==> config.mk <==
export PLATFORM = asap7
export DESIGN_NAME = cam_capture_rgb444
export DESIGN_NICKNAME = d
export VERILOG_FILES = /design/src/rtl/cam_pkg.sv /design/src/rtl/cam_px_pack.sv /design/src/rtl/cam_capture_rgb444.sv
export SDC_FILE = /design/constraint.sdc
export NUM_CORES = 1
export LEC_CHECK = 0
export BUFFER_PORTS_ARGS = -buffer_cell BUFx2_ASAP7_75t_R
export CAP_MARGIN = 20
export CORE_AREA = 2 2 9.9 10.1
export CORNER = BC
export DETAILED_ROUTE_END_ITERATION = 12
export DIE_AREA = 0 0 11.9 12.1
export HOLD_SLACK_MARGIN = 2.0
export PLACE_DENSITY_LB_ADDON = 0.08
export SYNTH_ARGS = -nofsm -noshare
export SYNTH_HDL_FRONTEND = slang
export SYNTH_SLANG_ARGS = --single-unit
export TNS_END_PERCENT = 30
==> constraint.sdc <==
# times in ps, capacitances in fF
create_clock -name clk -period 430 [get_ports clk]
set_clock_uncertainty 15 [all_clocks]
set_input_delay 64.5 -clock clk [delete_from_list [all_inputs] [get_ports clk]]
set_output_delay 64.5 -clock clk [all_outputs]
set_load 10 [all_outputs]
==> src/rtl/cam_pkg.sv <==
// Shared types, frame geometry and the RGB565 -> RGB444 packing helper
// for the OV7670-style capture path.
package cam_pkg;

    localparam int unsigned IMG_W    = 160;
    localparam int unsigned IMG_H    = 120;
    localparam int unsigned FB_DEPTH = IMG_W * IMG_H;
    localparam int unsigned PX_W     = 12;

    typedef enum logic [1:0] {
        IDLE    = 2'd0,
        VSYNC   = 2'd1,
        BYTE_HI = 2'd2,
        BYTE_LO = 2'd3
    } cam_state_e;

    typedef struct packed {
        logic [3:0] r;
        logic [3:0] g;
        logic [3:0] b;
    } rgb444_t;

    // Keep the top nibble of each RGB565 channel.
    function automatic rgb444_t rgb565_to_rgb444(input logic [7:0] hi, input logic [7:0] lo);
        rgb444_t px;
        px.r = hi[7:4];
        px.g = {hi[2:0], lo[7]};
        px.b = lo[4:1];
        return px;
    endfunction

endpackage

==> src/rtl/cam_px_pack.sv <==
// Pixel packer plus output register stage: one cycle after the low byte
// is sampled it presents the write strobe, address and packed pixel.
module cam_px_pack
    import cam_pkg::*;
#(
    parameter int unsigned ADDR_W = 15
) (
    input  logic              clk,
    input  logic              rst,
    input  logic              wr_en_i,
    input  logic [ADDR_W-1:0] addr_i,
    input  logic [7:0]        hi_i,
    input  logic [7:0]        lo_i,
    output logic [ADDR_W-1:0] px_addr_o,
    output logic [PX_W-1:0]   px_data_o,
    output logic              px_wr_o
);

    logic [ADDR_W-1:0] px_addr_q;
    rgb444_t           px_data_q;
    logic              px_wr_q;

    always_ff @(posedge clk) begin
        if (rst) begin
            px_addr_q <= '0;
            px_data_q <= '0;
            px_wr_q   <= 1'b0;
        end else begin
            px_wr_q <= wr_en_i;
            if (wr_en_i) begin
                px_addr_q <= addr_i;
                px_data_q <= rgb565_to_rgb444(hi_i, lo_i);
            end
        end
    end

    assign px_addr_o = px_addr_q;
    assign px_data_o = PX_W'(px_data_q);
    assign px_wr_o   = px_wr_q;

endmodule

==> src/rtl/cam_capture_rgb444.sv <==
// OV7670-style capture: byte-pair FSM, frame-buffer address counter and overflow.
// Optional per-frame line statistics are enabled with CAM_CAPTURE_STATS_EN.
module cam_capture_rgb444 #(
    parameter int unsigned IMG_W  = cam_pkg::IMG_W,
    parameter int unsigned IMG_H  = cam_pkg::IMG_H,
    parameter int unsigned ADDR_W = 15
) (
    input  logic              clk,
    input  logic              rst,
    input  logic              CAM_vsync,
    input  logic              CAM_href,
    input  logic [7:0]        CAM_px_data,
    output logic [ADDR_W-1:0] mem_px_addr,
    output logic [11:0]       mem_px_data,
    output logic              px_wr,
    output logic              frame_done,
    output logic              overflow
`ifdef CAM_CAPTURE_STATS_EN
    ,
    output logic [7:0]        line_cnt,
    output logic              line_err
`endif
);
    import cam_pkg::*;

    localparam int unsigned FRAME_PIX  = IMG_W * IMG_H;
    localparam int unsigned LINE_BYTES = 2 * IMG_W;

    cam_state_e        state_q;
    logic [ADDR_W-1:0] addr_q;
    logic [7:0]        hi_q;
    logic              frame_done_q;
    logic              overflow_q;
    logic              wr_en_c;
    logic              frame_start_c;

    // A write is issued only while the frame buffer still has room.
    assign wr_en_c = (state_q == BYTE_LO) && !CAM_vsync && CAM_href &&
                     (addr_q != ADDR_W'(FRAME_PIX));
    assign frame_start_c = (state_q == VSYNC) && !CAM_vsync;

    always_ff @(posedge clk) begin
        if (rst) begin
            state_q      <= IDLE;
            addr_q       <= '0;
            hi_q         <= '0;
            frame_done_q <= 1'b0;
            overflow_q   <= 1'b0;
        end else begin
            frame_done_q <= 1'b0;
            case (state_q)
                IDLE: begin
                    if (CAM_vsync) state_q <= VSYNC;
                end
                VSYNC: begin
                    if (!CAM_vsync) begin
                        addr_q     <= '0;
                        overflow_q <= 1'b0;
                        state_q    <= BYTE_HI;
                    end
                end
                BYTE_HI: begin
                    if (CAM_vsync) begin
                        frame_done_q <= 1'b1;
                        state_q      <= VSYNC;
                    end else if (CAM_href) begin
                        hi_q    <= CAM_px_data;
                        state_q <= BYTE_LO;
                    end
                end
                BYTE_LO: begin
                    if (CAM_vsync) begin
                        frame_done_q <= 1'b1;
                        hi_q         <= '0;
                        state_q      <= VSYNC;
                    end else if (CAM_href) begin
                        if (wr_en_c) addr_q <= addr_q + ADDR_W'(1);
                        else         overflow_q <= 1'b1;
                        state_q <= BYTE_HI;
                    end else begin
                        // Odd byte count: drop the stray high byte so the next line is aligned.
                        hi_q    <= '0;
                        state_q <= BYTE_HI;
                    end
                end
                default: state_q <= IDLE;
            endcase
        end
    end

    cam_px_pack #(.ADDR_W(ADDR_W)) u_pack (
        .clk       (clk),
        .rst       (rst),
        .wr_en_i   (wr_en_c),
        .addr_i    (addr_q),
        .hi_i      (hi_q),
        .lo_i      (CAM_px_data),
        .px_addr_o (mem_px_addr),
        .px_data_o (mem_px_data),
        .px_wr_o   (px_wr)
    );

    assign frame_done = frame_done_q;
    assign overflow   = overflow_q;

`ifdef CAM_CAPTURE_STATS_EN
    logic       href_q;
    logic [9:0] bytes_q;
    logic [7:0] lines_q;
    logic [7:0] line_cnt_q;
    logic       line_err_q;
    logic       capture_c;
    logic       href_fall_c;

    assign capture_c   = (state_q == BYTE_HI) || (state_q == BYTE_LO);
    assign href_fall_c = capture_c && href_q && !CAM_href;

    always_ff @(posedge clk) begin
        if (rst) begin
            href_q     <= 1'b0;
            bytes_q    <= '0;
            lines_q    <= '0;
            line_cnt_q <= '0;
            line_err_q <= 1'b0;
        end else begin
            href_q <= CAM_href;
            if (frame_start_c) begin
                bytes_q    <= '0;
                lines_q    <= '0;
                line_cnt_q <= '0;
                line_err_q <= 1'b0;
            end else if (capture_c) begin
                if (CAM_vsync) begin
                    line_cnt_q <= lines_q + 8'(href_fall_c);
                end else begin
                    if (CAM_href && (bytes_q != '1)) bytes_q <= bytes_q + 10'd1;
                    if (href_fall_c) begin
                        lines_q <= lines_q + 8'd1;
                        bytes_q <= '0;
                        if (bytes_q != 10'(LINE_BYTES)) line_err_q <= 1'b1;
                    end
                end
            end
        end
    end

    assign line_cnt = line_cnt_q;
    assign line_err = line_err_q;
`endif

endmodule
# After elaboration in Yosys (flattened, before gate mapping)
# Index checks and enable logic that the tools add are counted.
[classes]
mux = 22
add_sub_neg = 1
bitwise_logic = 1
n_reduce_logical = 13
n_eq_ne = 14
[ops]
columns = ["op", "count"]
rows = [
  ["15-bit two-way mux", 4],
  ["8-bit two-way mux", 4],
  ["15-bit one-hot mux with 2 select lines", 1],
  ["8-bit one-hot mux with 2 select lines", 1],
  ["15-bit by 1-bit adder with 15-bit output, second input constant", 1],
  ["15-bit inequality test, second input constant", 1],
  ["2-bit inequality test, second input constant", 7],
  ["2-bit two-way mux", 5],
  ["5-bit AND reduction", 2],
  ["2-bit one-hot mux with 4 select lines", 1],
  ["3-bit inequality test, second input constant", 2],
  ["1-bit two-way mux", 5],
  ["2-bit == test, second input constant", 2],
  ["4-bit AND reduction", 1],
  ["2-bit nonzero test", 2],
  ["2-bit OR reduction", 2],
  ["1-bit logical AND", 3],
  ["3-bit AND reduction", 1],
  ["2-bit by 1-bit == test with 1-bit output, second input constant", 1],
  ["2-bit zero test", 1],
  ["2-bit by 1-bit inequality test with 1-bit output, second input constant", 1],
  ["1-bit one-hot mux with 2 select lines", 1],
  ["1-bit zero test", 1],
  ["1-bit inverter", 1],
]
[totals]
input_bits = 12
wordCells = 61
register_bits = 55

# Logic depth before layout (Yosys ltp)
# Gate-level depths: netlist (run 1).
[depth]
ltp_word = 8
ltp_mapped = 9

# Modules after synthesis
# Synthesis (run 1) repeated with hierarchy kept, for this count alone.
[unflattened]
cells_unflattened = 325
area_unflattened_um2 = 39.293
[by_module_without_submodules]
columns = ["module", "area_each_um2", "seq_area_each_um2", "cells_per_inst", "n_inst"]
rows = [
  ["cam_capture_rgb444", 21.141, 7.873, 178, 1],
  ["cam_px_pack", 18.152, 8.165, 147, 1],
]

# Worst setup path after synthesis (run 1)
# No wires, ideal clock.
[synth_path]
path_type = "input port to flip-flop"
start = "input CAM_vsync"
end = "register addr_q[5]"
required_ps = 400.8
arrival_time_ps = 198.0
slack_ps = 202.8
stages = 7
path_buffers = 3
cell_sequence = "BUFx2 > OR3x1 > AO21x1 > BUFx3 > BUFx6f > OR4x1 > AOI21x1"
[synth_between]
elab_chain_cells = 6
[synth_rtl]
columns = ["element", "line_no", "rtl"]
rows = [
  ["start, declared", "cam_capture_rgb444.sv:10", "input logic CAM_vsync,"],
  ["1-bit zero test", "--", ""],
  ["1-bit logical AND (3 in series)", "cam_capture_rgb444.sv:38", "assign wr_en_c = (state_q == BYTE_LO) && !CAM_vsync && CAM_href &&"],
  ["2-bit by 1-bit inequality test with 1-bit output (no source line)", "--", ""],
  ["5-bit AND reduction (no source line) (*)", "--", ""],
  ["end signal, assigned", "cam_capture_rgb444.sv:77", "if (wr_en_c) addr_q <= addr_q + ADDR_W'(1);"],
  ["end, declared", "cam_capture_rgb444.sv:30", "logic [ADDR_W-1:0] addr_q;"],
]
# Mark *: on every way between the ends. The rest lies on a longest branch, timed or not.
# A chain may end at the register's enable or synchronous reset.

# Worst setup path in the final report (run 1)
[layout_path]
start = "register state_q[0]"
end = "register addr_q[2]"
[layout_between]
elab_chain_cells = 6
[layout_rtl]
columns = ["element", "line_no", "rtl"]
rows = [
  ["start, declared", "cam_capture_rgb444.sv:29", "cam_state_e state_q;"],
  ["start signal, assigned", "cam_capture_rgb444.sv:44", "state_q <= IDLE;"],
  ["start signal, assigned", "cam_capture_rgb444.sv:53", "if (CAM_vsync) state_q <= VSYNC;"],
  ["start signal, assigned", "cam_capture_rgb444.sv:59", "state_q <= BYTE_HI;"],
  ["2-bit == test", "cam_capture_rgb444.sv:38, cam_capture_rgb444.sv:51", ""],
  ["1-bit logical AND (3 in series)", "cam_capture_rgb444.sv:38", ""],
  ["2-bit by 1-bit inequality test with 1-bit output (no source line)", "--", ""],
  ["5-bit AND reduction (no source line)", "--", ""],
]
# Parallel ways exist; a longest one is shown, timed or not.

==> impl_metrics.yaml, run 1 <==
outcome:
  status: "completed"
floorplanning:
  core_um2: 61.3
  die_x_um: 11.9
  dieArea_um2: 144
  ios: 42
  row_count: 29
  dieHeight_um: 12.1
  start_util_pct: 59.2
placement:
  placedCellCount: 363
  io_buffers: 41
  dpl.hpwl_um: 453
  placed_area_um2: 39.1
  place_congestion: 0.541
synth:
  synth_compound_area_share_pct: 23.1
  synth_top_area_share_pct: 43.4
  synth_fp_nets: 297
  avgSynthCellArea_um2: 0.127
  synthTopCellsByArea: "DFFHQNx1, OA211x2, INVx1"
  synth_xor_area_share_pct: 0
  yosys_warnings: 1
  yosys.area_share.simple_pct: 21.6
  synth_adder_area_share_pct: 0
  synth_commonest_cells: "DFFHQNx1, INVx1, OA211x2"
  ys_seq_area_share_pct: 43.4
  syn_area_um2: 36.3
  synth_comb_area_leader: "compound AO/OA/AOI/OAI gates"
  yosys.cell_types.count: 28
  async_flop_share_pct: 0
  synth_largest_area_cell: "DFFHQNx1"
  synth-seq-cells: 54
  synth_cells: 285
  ys.flop_type: "DFFHQNx1"
  yosysMostFrequentCell: "DFFHQNx1"
clock_network:
  cts_buffers: 5
  cts_setup_buffers: 0
  cts_tree: "done"
  clock_latency_ps: 44
  clockBufferDepth: 2
  ctsHoldBuffers: 0
  cts_root_buf: "BUFx2"
  cts_sinks: 54
  cts.clk_slew.worst_paths_ps: 38
  cts_resized: 0
  htree_levels: 2
detailed_routing:
  drt_pre_antenna_iters: 6
  antenna_left: 0
  via_per_inst: 6.74
  first_iter_violations: 139
  vias: 2502
  wl_per_cell_um: 1.70
  route.detailed.drc: 0
  drt_wl_total_um: 632
critical_path:
  path_cells: "OR2x2, OR3x1, AOI21x1, BUFx3, AO33x2, AND2x2"
  cp_max_fo: 22
  cp-end-kind: "flip-flop"
  worstPathArrival_ps: 301
  cp.required_ps: 450
  path_delay_family: "simple AND/OR/NAND/NOR gates"
  critPathKind: "flip-flop to flip-flop"
  critical-path-max-stage-delay_ps: 61
  critPathBufInv: 1
  worstSetupStartpointType: "flip-flop"
  critPathSlowestCell: "DFFHQNx1"
global_routing:
  grt_start_max_net_pins: 33
  grt_usage_pct: 5.43
  grt_pass1_vias: 2246
  grt_first_pass_wirelength_mm: 1.07
  globalRouteOverflowTotal: 0
sta:
  setup_violations: 0
  slew_violations: 0
  period_share_pct: 65.2
  grt_setup_unrepaired: "false"
  slew_headroom_pct: 65.5
  fin_crit_ps: 280
  tightest_slew_ps: 110
  setup_total_negative_slack_ps: 0
  hold_violations: 0
  fmax_mhz: 3570
layout:
  design_area_um2: 40.1
  fin_cells: 371
  antennaDiodeCount: 0
  final_util_pct: 65.4
  final_layout_size_suffix_gt1_share_pct: 35.1
  fin_nets: 324
  fillCellCount: 338
  syn2layout_area_growth_pct: 10.4
hold_path:
  hold_class: "input port to flip-flop"
pwr:
  powerDensity_mw_per_mm2: 8210
  ir_drop_mv: 2.49
  p_leak_nw: 25.9
run:
  max-cap-violations: 0
[layout make-up]
cell class / count / area (um2) / area share, %
clock buffers: 6 / 0.802 / 2.00
multi-input cells: 159 / 16.2 / 40.5
repair buffers: 45 / 3.34 / 8.33
inverters: 47 / 2.06 / 5.13
flip-flops and latches: 54 / 15.7 / 39.3
clock inverters: 2 / 0.219 / 0.546
well taps: 58 / 1.69 / 4.22
[worst reg2reg max path, delay by kind of cell (launching register included)]
kind / cells / stage delay (ps)
compound gates: 2 / 75
buf+inv: 1 / 43
flops: 1 / 61
simple gates: 3 / 77
[layout by cell type, fill, tap and decap left out, types with 4 or more instances in the layout]
cell      netlist  layout
DFFHQNx1       54      54
OAI21x1         4       4
OA21x2         13      13
BUFx3           4       4
OR4x1           5       5
AND3x1         16      16
INVx1          47      47
NOR2x1         16      16
OA211x2        28      28
AND2x2          5       5
BUFx2          15      46
NAND2x1        20      20
AO22x1          5       5
AO21x1          7       7
OR3x1           8       8
AO32x1          5       5
AOI21x1         5       5
OR2x2           8       8
[worst paths after layout]
| path | from | to | slack [ps] | cells past startpoint |
|---|---|---|---|---|
| max reg2reg | state_q[0] | addr_q[2] | 150 | 6 |
| min reg2reg | addr_q[9] | u_pack.px_addr_o[9] | 26 | 1 |
| max | state_q[0] | addr_q[2] | 150 | 6 |
| min | CAM_vsync | state_q[1] | 21 | 2 |
[power breakdown]
part / total [W] / switching, W / leakage, nW / internal [W]
logic: 0.0000184 / 0.0000118 / 16.1 / 0.00000663
registers: 0.000192 / 0.00000138 / 8.90 / 0.000191
clock network: 0.000119 / 0.0000666 / 0.853 / 0.0000521
[sequential cells by signal, indices dropped and copies added, names as in the netlist]
register and flops:
overflow 1, addr_q 15, hi_q 7, u_pack.px_data_o 12
u_pack.px_wr_o 1, u_pack.px_addr_o 15, state_q 2, frame_done 1
[through the flow]
stage          hold WS [ps]  setup slack, ps  total power [W]
6_report               21.4              150         0.000329
4_1_cts                19.7              152         0.000331
3_3_place_gp           25.3              154         0.000218
2_1_floorplan          22.6              203         0.000214
5_1_grt                19.7              141         0.000337
3_5_place_dp           25.1              154         0.000218
[routing by layer]
layer | share of wire, % | global-route usage [%] | vias up | wire length, um
M3 | 45 | 9.63 | 168 | 284
M1 | - | - | 1017 | -
M4 | 11 | 2.29 | 30 | 68
M2 | 41 | 13.1 | 1287 | 257
M7 | 0 | 0 | - | 0
M6 | 0 | 0 | 0 | 0
M5 | 3.3 | 1.60 | 0 | 21
[cell families (layout without fill, tap and decap cells)]
| family | count (synthesis) | in the layout |
|---|---|---|
| flops | 54 | 54 |
| compound gates | 73 | 73 |
| simple gates | 86 | 86 |
| buf+inv | 72 | 100 |
No activity file was read; power rests on OpenSTA's default activity.
==> run 2: changes to the inputs <==
Settings changed: ABC_AREA from default to 1, CORE_AREA 2 2 9.9 10.1 to 2 2 10.6 10.8, DIE_AREA 0 0 11.9 12.1 to 0 0 12.6 12.8.
Clock period 430 ps to 240 ps, I/O delays scaled along.
==> run 2 against run 1 <==
Compared with the run above: final cell count grew 15%; maximum frequency grew 23%; largest cell class unchanged; power grew 79%; hold slack lost 17 ps; synthesized cell count grew 5.6%; routed wire length grew 2.7%; area after synthesis grew 1.4%.
==> impl_metrics.yaml, run 2 <==
placement:
  place_congestion: 0.536
  io_buffers: 41
  dpl.hpwl_um: 472
  placedCellCount: 402
pwr:
  intPower_w: 0.000453
  p_leak_nw: 27.7
  powerDensity_mw_per_mm2: 13600
  comb_power_share_pct: 8.4
  swShare_pct: 23.3
  seqPwrFrac_pct: 58.3
  power.switching_w: 0.000138
  clkPwrFrac_pct: 33.4
  ir_drop_mv: 4.01
  p_total_w: 0.000591
sta:
  grt_setup_unrepaired: "false"
  fmax_mhz: 4400
  setup_total_negative_slack_ps: 0
  setup_violations: 0
  fin_crit_ps: 227
  slew_violations: 0
  period_share_pct: 94.7
  hold_violations: 0
  whs_ps: 4.40
  tightest_slew_ps: 93.0
  slew_headroom_pct: 71.0
synth:
  synth_cells: 301
  syn_area_um2: 36.8
  ys.flop_type: "DFFHQNx1"
  async_flop_share_pct: 0
  synth_commonest_cells: "DFFHQNx1, INVx1, OA21x2"
  ys_seq_area_share_pct: 42.8
  synth-seq-cells: 54
  synthTopCellsByArea: "DFFHQNx1, OA21x2, AOI21x1"
  yosys_warnings: 1
  yosys.cell_types.count: 19
  synth_largest_area_cell: "DFFHQNx1"
  avgSynthCellArea_um2: 0.122
  synth_fp_nets: 313
  synth_top_area_share_pct: 42.8
clock_network:
  cts_buffers: 5
  cts_setup_buffers: 0
  cts_tree: "done"
  htree_levels: 2
  cts_sinks: 54
  clockBufferDepth: 2
  cts.clk_slew.worst_paths_ps: 35
  clock_latency_ps: 43
  cts_root_buf: "BUFx2"
detailed_routing:
  via_per_inst: 5.80
  first_iter_violations: 69
  vias: 2465
  wl_per_cell_um: 1.53
  antenna_left: 0
  drt_wl_total_um: 649
  route.detailed.drc: 0
  drt_pre_antenna_iters: 2
critical_path:
  critPathSlowestCell: "DFFHQNx2"
  cpMostUsedCell: "AOI21x1"
  cp.required_ps: 255
  worstPathArrival_ps: 242
  critPathKind: "flip-flop to flip-flop"
  path_delay_family: "buffers and inverters"
  reg2reg_slack_ps: 13
  critical-path-max-stage-delay_ps: 56
  cp_max_fo: 23
  reg2reg_to: "addr_q[1]"
  cp-end-kind: "flip-flop"
  path_cells: "NOR2x2, INVx4, NOR2x1, INVx2, AOI21x1, INVx1, BUFx3, OR3x1, AOI21x1"
  critPathBufInv: 4
  reg2reg_depth: 9
  worstSetupStartpointType: "flip-flop"
  reg2reg_from: "state_q[1]"
floorplanning:
  ios: 42
  dieArea_um2: 161
  row_count: 32
  start_util_pct: 49.9
  dieHeight_um: 12.8
  core_um2: 73.7
  die_x_um: 12.6
global_routing:
  grt_start_max_net_pins: 24
  grt_first_pass_wirelength_mm: 1.07
  grt_usage_pct: 4.95
  globalRouteOverflowTotal: 0
  grt_pass1_vias: 2310
outcome:
  status: "completed"
layout:
  final_cell_mix: "BUFx2, INVx1, DFFHQNx1, OA21x2, NAND2x1"
  final_layout_size_suffix_gt1_share_pct: 36.3
  regArea_um2: 15.8
  antennaDiodeCount: 0
  fillCellCount: 463
  final_util_pct: 58.9
  final_common_cell: "BUFx2"
  multi_input_area_um2: 17.4
  syn2layout_area_growth_pct: 18.0
  fin_nets: 372
  fin_cells: 425
hold_path:
  hold_end: "addr_q[12]"
  hp-start: "rst"
  whs_path_depth: 2
  hold_class: "input port to flip-flop"
run:
  max-cap-violations: 0
==> run 2: cell types whose count changed after synthesis, sizes merged, moves of 6 or more <==
cell,before,now
OA211,28,2
OR3,9,3
AND3,16,10
BUF,25,14
INV,47,56
AO21,7,25
AOI21,5,25
OA21,13,40
OR2,8,1
NAND2,20,33
==> run 2: routing by layer <==
layer  track usage [%]  wire length, um  part of all wire [%]  vias to the layer above
M7                   0                0                     0                        -
M6                   0                0                     0                        0
M5                1.48               27                   4.2                        2
M4                1.81               41                   6.3                       35
M3                9.38              294                    45                       87
M2                11.4              286                    44                     1272
M1                   -                -                     -                     1069
==> run 2: logic make-up after synthesis <==
logic type	Yosys count	synth area share [%]
AND/OR/NAND/NOR	76	18.8
AO/OA/AOI/OAI	101	28.4
buffers and inverters	70	9.98
flip-flops	54	42.8
==> run 2: how the worst max path moves through the flow <==
stage                     startpoint             endpoint  slack [ps]  cells after the start
final                     state_q[1]            addr_q[1]          13                      9
after global routing      state_q[1]            addr_q[1]           2                      9
after CTS                 state_q[1]  u_pack.px_addr_o[3]           9                      9
after detailed placement  state_q[1]  u_pack.px_addr_o[3]          10                      9
after global placement    state_q[1]  u_pack.px_addr_o[7]          15                      9
after floorplan           state_q[0]            addr_q[8]          23                     10
==> run 2: power groups by stage <==
stage	registers, W	logic [W]	clock network [W]
2_1_floorplan	0.000357	0.0000348	0
3_3_place_gp	0.000357	0.0000443	0
3_5_place_dp	0.000357	0.0000445	0
4_1_cts	0.000344	0.0000492	0.000200
5_1_grt	0.000344	0.0000520	0.000211
6_report	0.000344	0.0000496	0.000197
==> run 2: final cells by class <==
cell class                 count  area share (%)
inverter                      56            5.77
sequential                    54            36.3
multi-input combinational    177            40.0
clock inverter                 1           0.168
clock buffer                   7            1.91
tap                           64            4.30
timing repair buffer          66            11.5
==> run 2: worst register-to-register path, stage delays in order, from the launching register on <==
cell	delay (ps)
DFFHQNx2	56
NOR2x2	15
INVx4	12
NOR2x1	11
INVx2	8
AOI21x1	18
INVx1	12
BUFx3	30
OR3x1	30
AOI21x1	9
==> run 2: metrics by stage <==
stage	setup WS, ps	cell area [um2]
6_report	12.8	43.4
3_3_place_gp	14.5	41.4
2_1_floorplan	22.5	36.8
4_1_cts	9.39	43.3
5_1_grt	2.29	43.4
3_5_place_dp	10.1	41.4
==> run 2: timing repair <==
action                                  4_1_cts  5_1_grt
hold buffers                                 13        2
gates resized for setup                       0        1
endpoints found under the setup margin        0        4
hold endpoints to repair                     14        2
==> run 3: changes to the inputs <==
Settings changed: CORE_AREA 2 2 10.6 10.8 to 2 2 11.7 11.9, DIE_AREA 0 0 12.6 12.8 to 0 0 13.7 13.9, REMOVE_ABC_BUFFERS from default to 1.
==> run 3 against run 2 <==
Compared with the run above: routed wire length is 4.2% higher; register-to-register slack better by 3 ps; sequential power hardly changed; utilization is 12 points lower; clock power is 10% lower; worst setup slack better by 3.0 ps; critical path depth stayed put; non-clock buffer count is 1 lower; critical endpoint is now addr_q[8].
==> impl_metrics.yaml, run 3 (synthesis gave the netlist of run 2 again) <==
pwr:
  swShare_pct: 24.4
  comb_power_share_pct: 8.6
  seqPwrFrac_pct: 60.4
  p_total_w: 0.000571
  power.switching_w: 0.000139
  ir_drop_mv: 3.88
  p_leak_nw: 27.5
  intPower_w: 0.000431
  powerDensity_mw_per_mm2: 13100
  clkPwrFrac_pct: 31.0
critical_path:
  critical-path-max-stage-delay_ps: 60
  cp-endpoint: "addr_q[8]"
  cp-end-kind: "flip-flop"
  reg2reg_slack_ps: 16
  critPathSlowestCell: "DFFHQNx1"
  reg2reg_from: "state_q[0]"
  path_cells: "NOR2x2, INVx4, NOR2x1, INVx2, AOI21x1, OAI21x1, BUFx6f, NAND2x1, AOI21x1"
  cpMostUsedCell: "AOI21x1"
  reg2reg_depth: 9
  critPathKind: "flip-flop to flip-flop"
  worstSetupStartpointType: "flip-flop"
  cp.required_ps: 258
  reg2reg_to: "addr_q[8]"
  cp_max_fo: 10
  worstPathArrival_ps: 242
  startpoint: "state_q[0]"
sta:
  fin_crit_ps: 224
  fmax_mhz: 4460
  setup_violations: 0
  setup_total_negative_slack_ps: 0
  hold_violations: 0
  grt_setup_unrepaired: "false"
  slew_violations: 0
  tightest_slew_ps: 93.2
  period_share_pct: 93.4
  slew_headroom_pct: 70.9
floorplanning:
  die_x_um: 13.7
  core_um2: 93.4
  ios: 42
  dieArea_um2: 190
  dieHeight_um: 13.9
  start_util_pct: 39.4
  row_count: 36
placement:
  place_congestion: 0.530
  placed_area_um2: 41.6
  dpl.hpwl_um: 488
  io_buffers: 41
layout:
  syn2layout_area_growth_pct: 18.2
  fin_nets: 371
  final_util_pct: 46.6
  final_layout_size_suffix_gt1_share_pct: 35.8
  final_cell_mix: "BUFx2, INVx1, DFFHQNx1, OA21x2, NAND2x1"
  antennaDiodeCount: 0
  final_common_cell: "BUFx2"
  design_area_um2: 43.5
global_routing:
  grt_start_max_net_pins: 25
  grt_usage_pct: 4.35
  grt_pass1_vias: 2330
  globalRouteOverflowTotal: 0
  grt_first_pass_wirelength_mm: 1.11
clock_network:
  cts_setup_buffers: 0
  cts_buffers: 5
  cts_tree: "done"
  cts.clk_slew.worst_paths_ps: 37
  cts_sinks: 54
  htree_levels: 2
  clock_latency_ps: 43
  cts_root_buf: "BUFx2"
  clockBufferDepth: 2
  cts_resized: 0
detailed_routing:
  via_per_inst: 5.61
  antenna_left: 0
  wl_per_cell_um: 1.56
  route.detailed.drc: 0
  vias: 2422
  drt_pre_antenna_iters: 3
  first_iter_violations: 47
  drt_wl_total_um: 676
hold_path:
  hold_class: "input port to flip-flop"
outcome:
  status: "completed"
run:
  max-cap-violations: 0
[run 3: power by group through the flow]
stage	combinational [W]	sequential [W]	clock, W
floorplan	0.0000318	0.000357	0
finish	0.0000493	0.000345	0.000177
CTS	0.0000498	0.000345	0.000183
global route	0.0000519	0.000345	0.000191
detailed placement	0.0000444	0.000358	0
global placement	0.0000444	0.000358	0
[run 3: worst max-delay path, delay by kind of cell (launching register included)]
kind            cells  cell delay [ps]
buf+inv             3               46
compound gates      3               49
flops               1               60
simple gates        3               37
[run 3: final cells by class]
class | instances | area [um2]
Clock buffer | 7 | 0.671
Clock inverter | 1 | 0.102
Fill cell | 514 | 49.9
Inverter | 56 | 2.51
Multi-Input combinational cell | 177 | 17.4
Sequential cell | 54 | 15.7
Tap cell | 72 | 2.10
Timing Repair Buffer | 65 | 4.99
[run 3: layer usage]
layer / global-route usage [%] / routed length (um)
M2: 10.1 / 319
M3: 8.16 / 297
M4: 1.52 / 34
M5: 1.43 / 25
M6: 0 / 0
M7: 0 / 0
[run 3: timing repair]
item	CTS	global route
setup endpoints to repair	0	0
hold buffers	15	0
endpoints found under the hold margin	14	0
[run 3: per-stage QoR]
step                setup slack (ps)  hold slack (ps)  cells
floorplan                       -128             15.7    287
global placement                21.5             21.0    409
detailed placement              20.1             21.2    409
CTS                             16.2             7.31    432
global route                    5.83             6.47    432
finish                          15.8             9.51    432
[run 3: how the worst min path moves through the flow]
stage	from	end	slack, ps	depth (start not counted)
6_report	CAM_px_data[0]	hi_q[0]	10	4
5_1_grt	CAM_px_data[6]	hi_q[6]	6	4
4_1_cts	rst	addr_q[3]	7	3
3_5_place_dp	u_pack.px_data_o[11]	u_pack.px_data_o[11]	21	1
3_3_place_gp	u_pack.px_data_o[9]	u_pack.px_data_o[9]	21	1
2_1_floorplan	rst	addr_q[12]	16	1
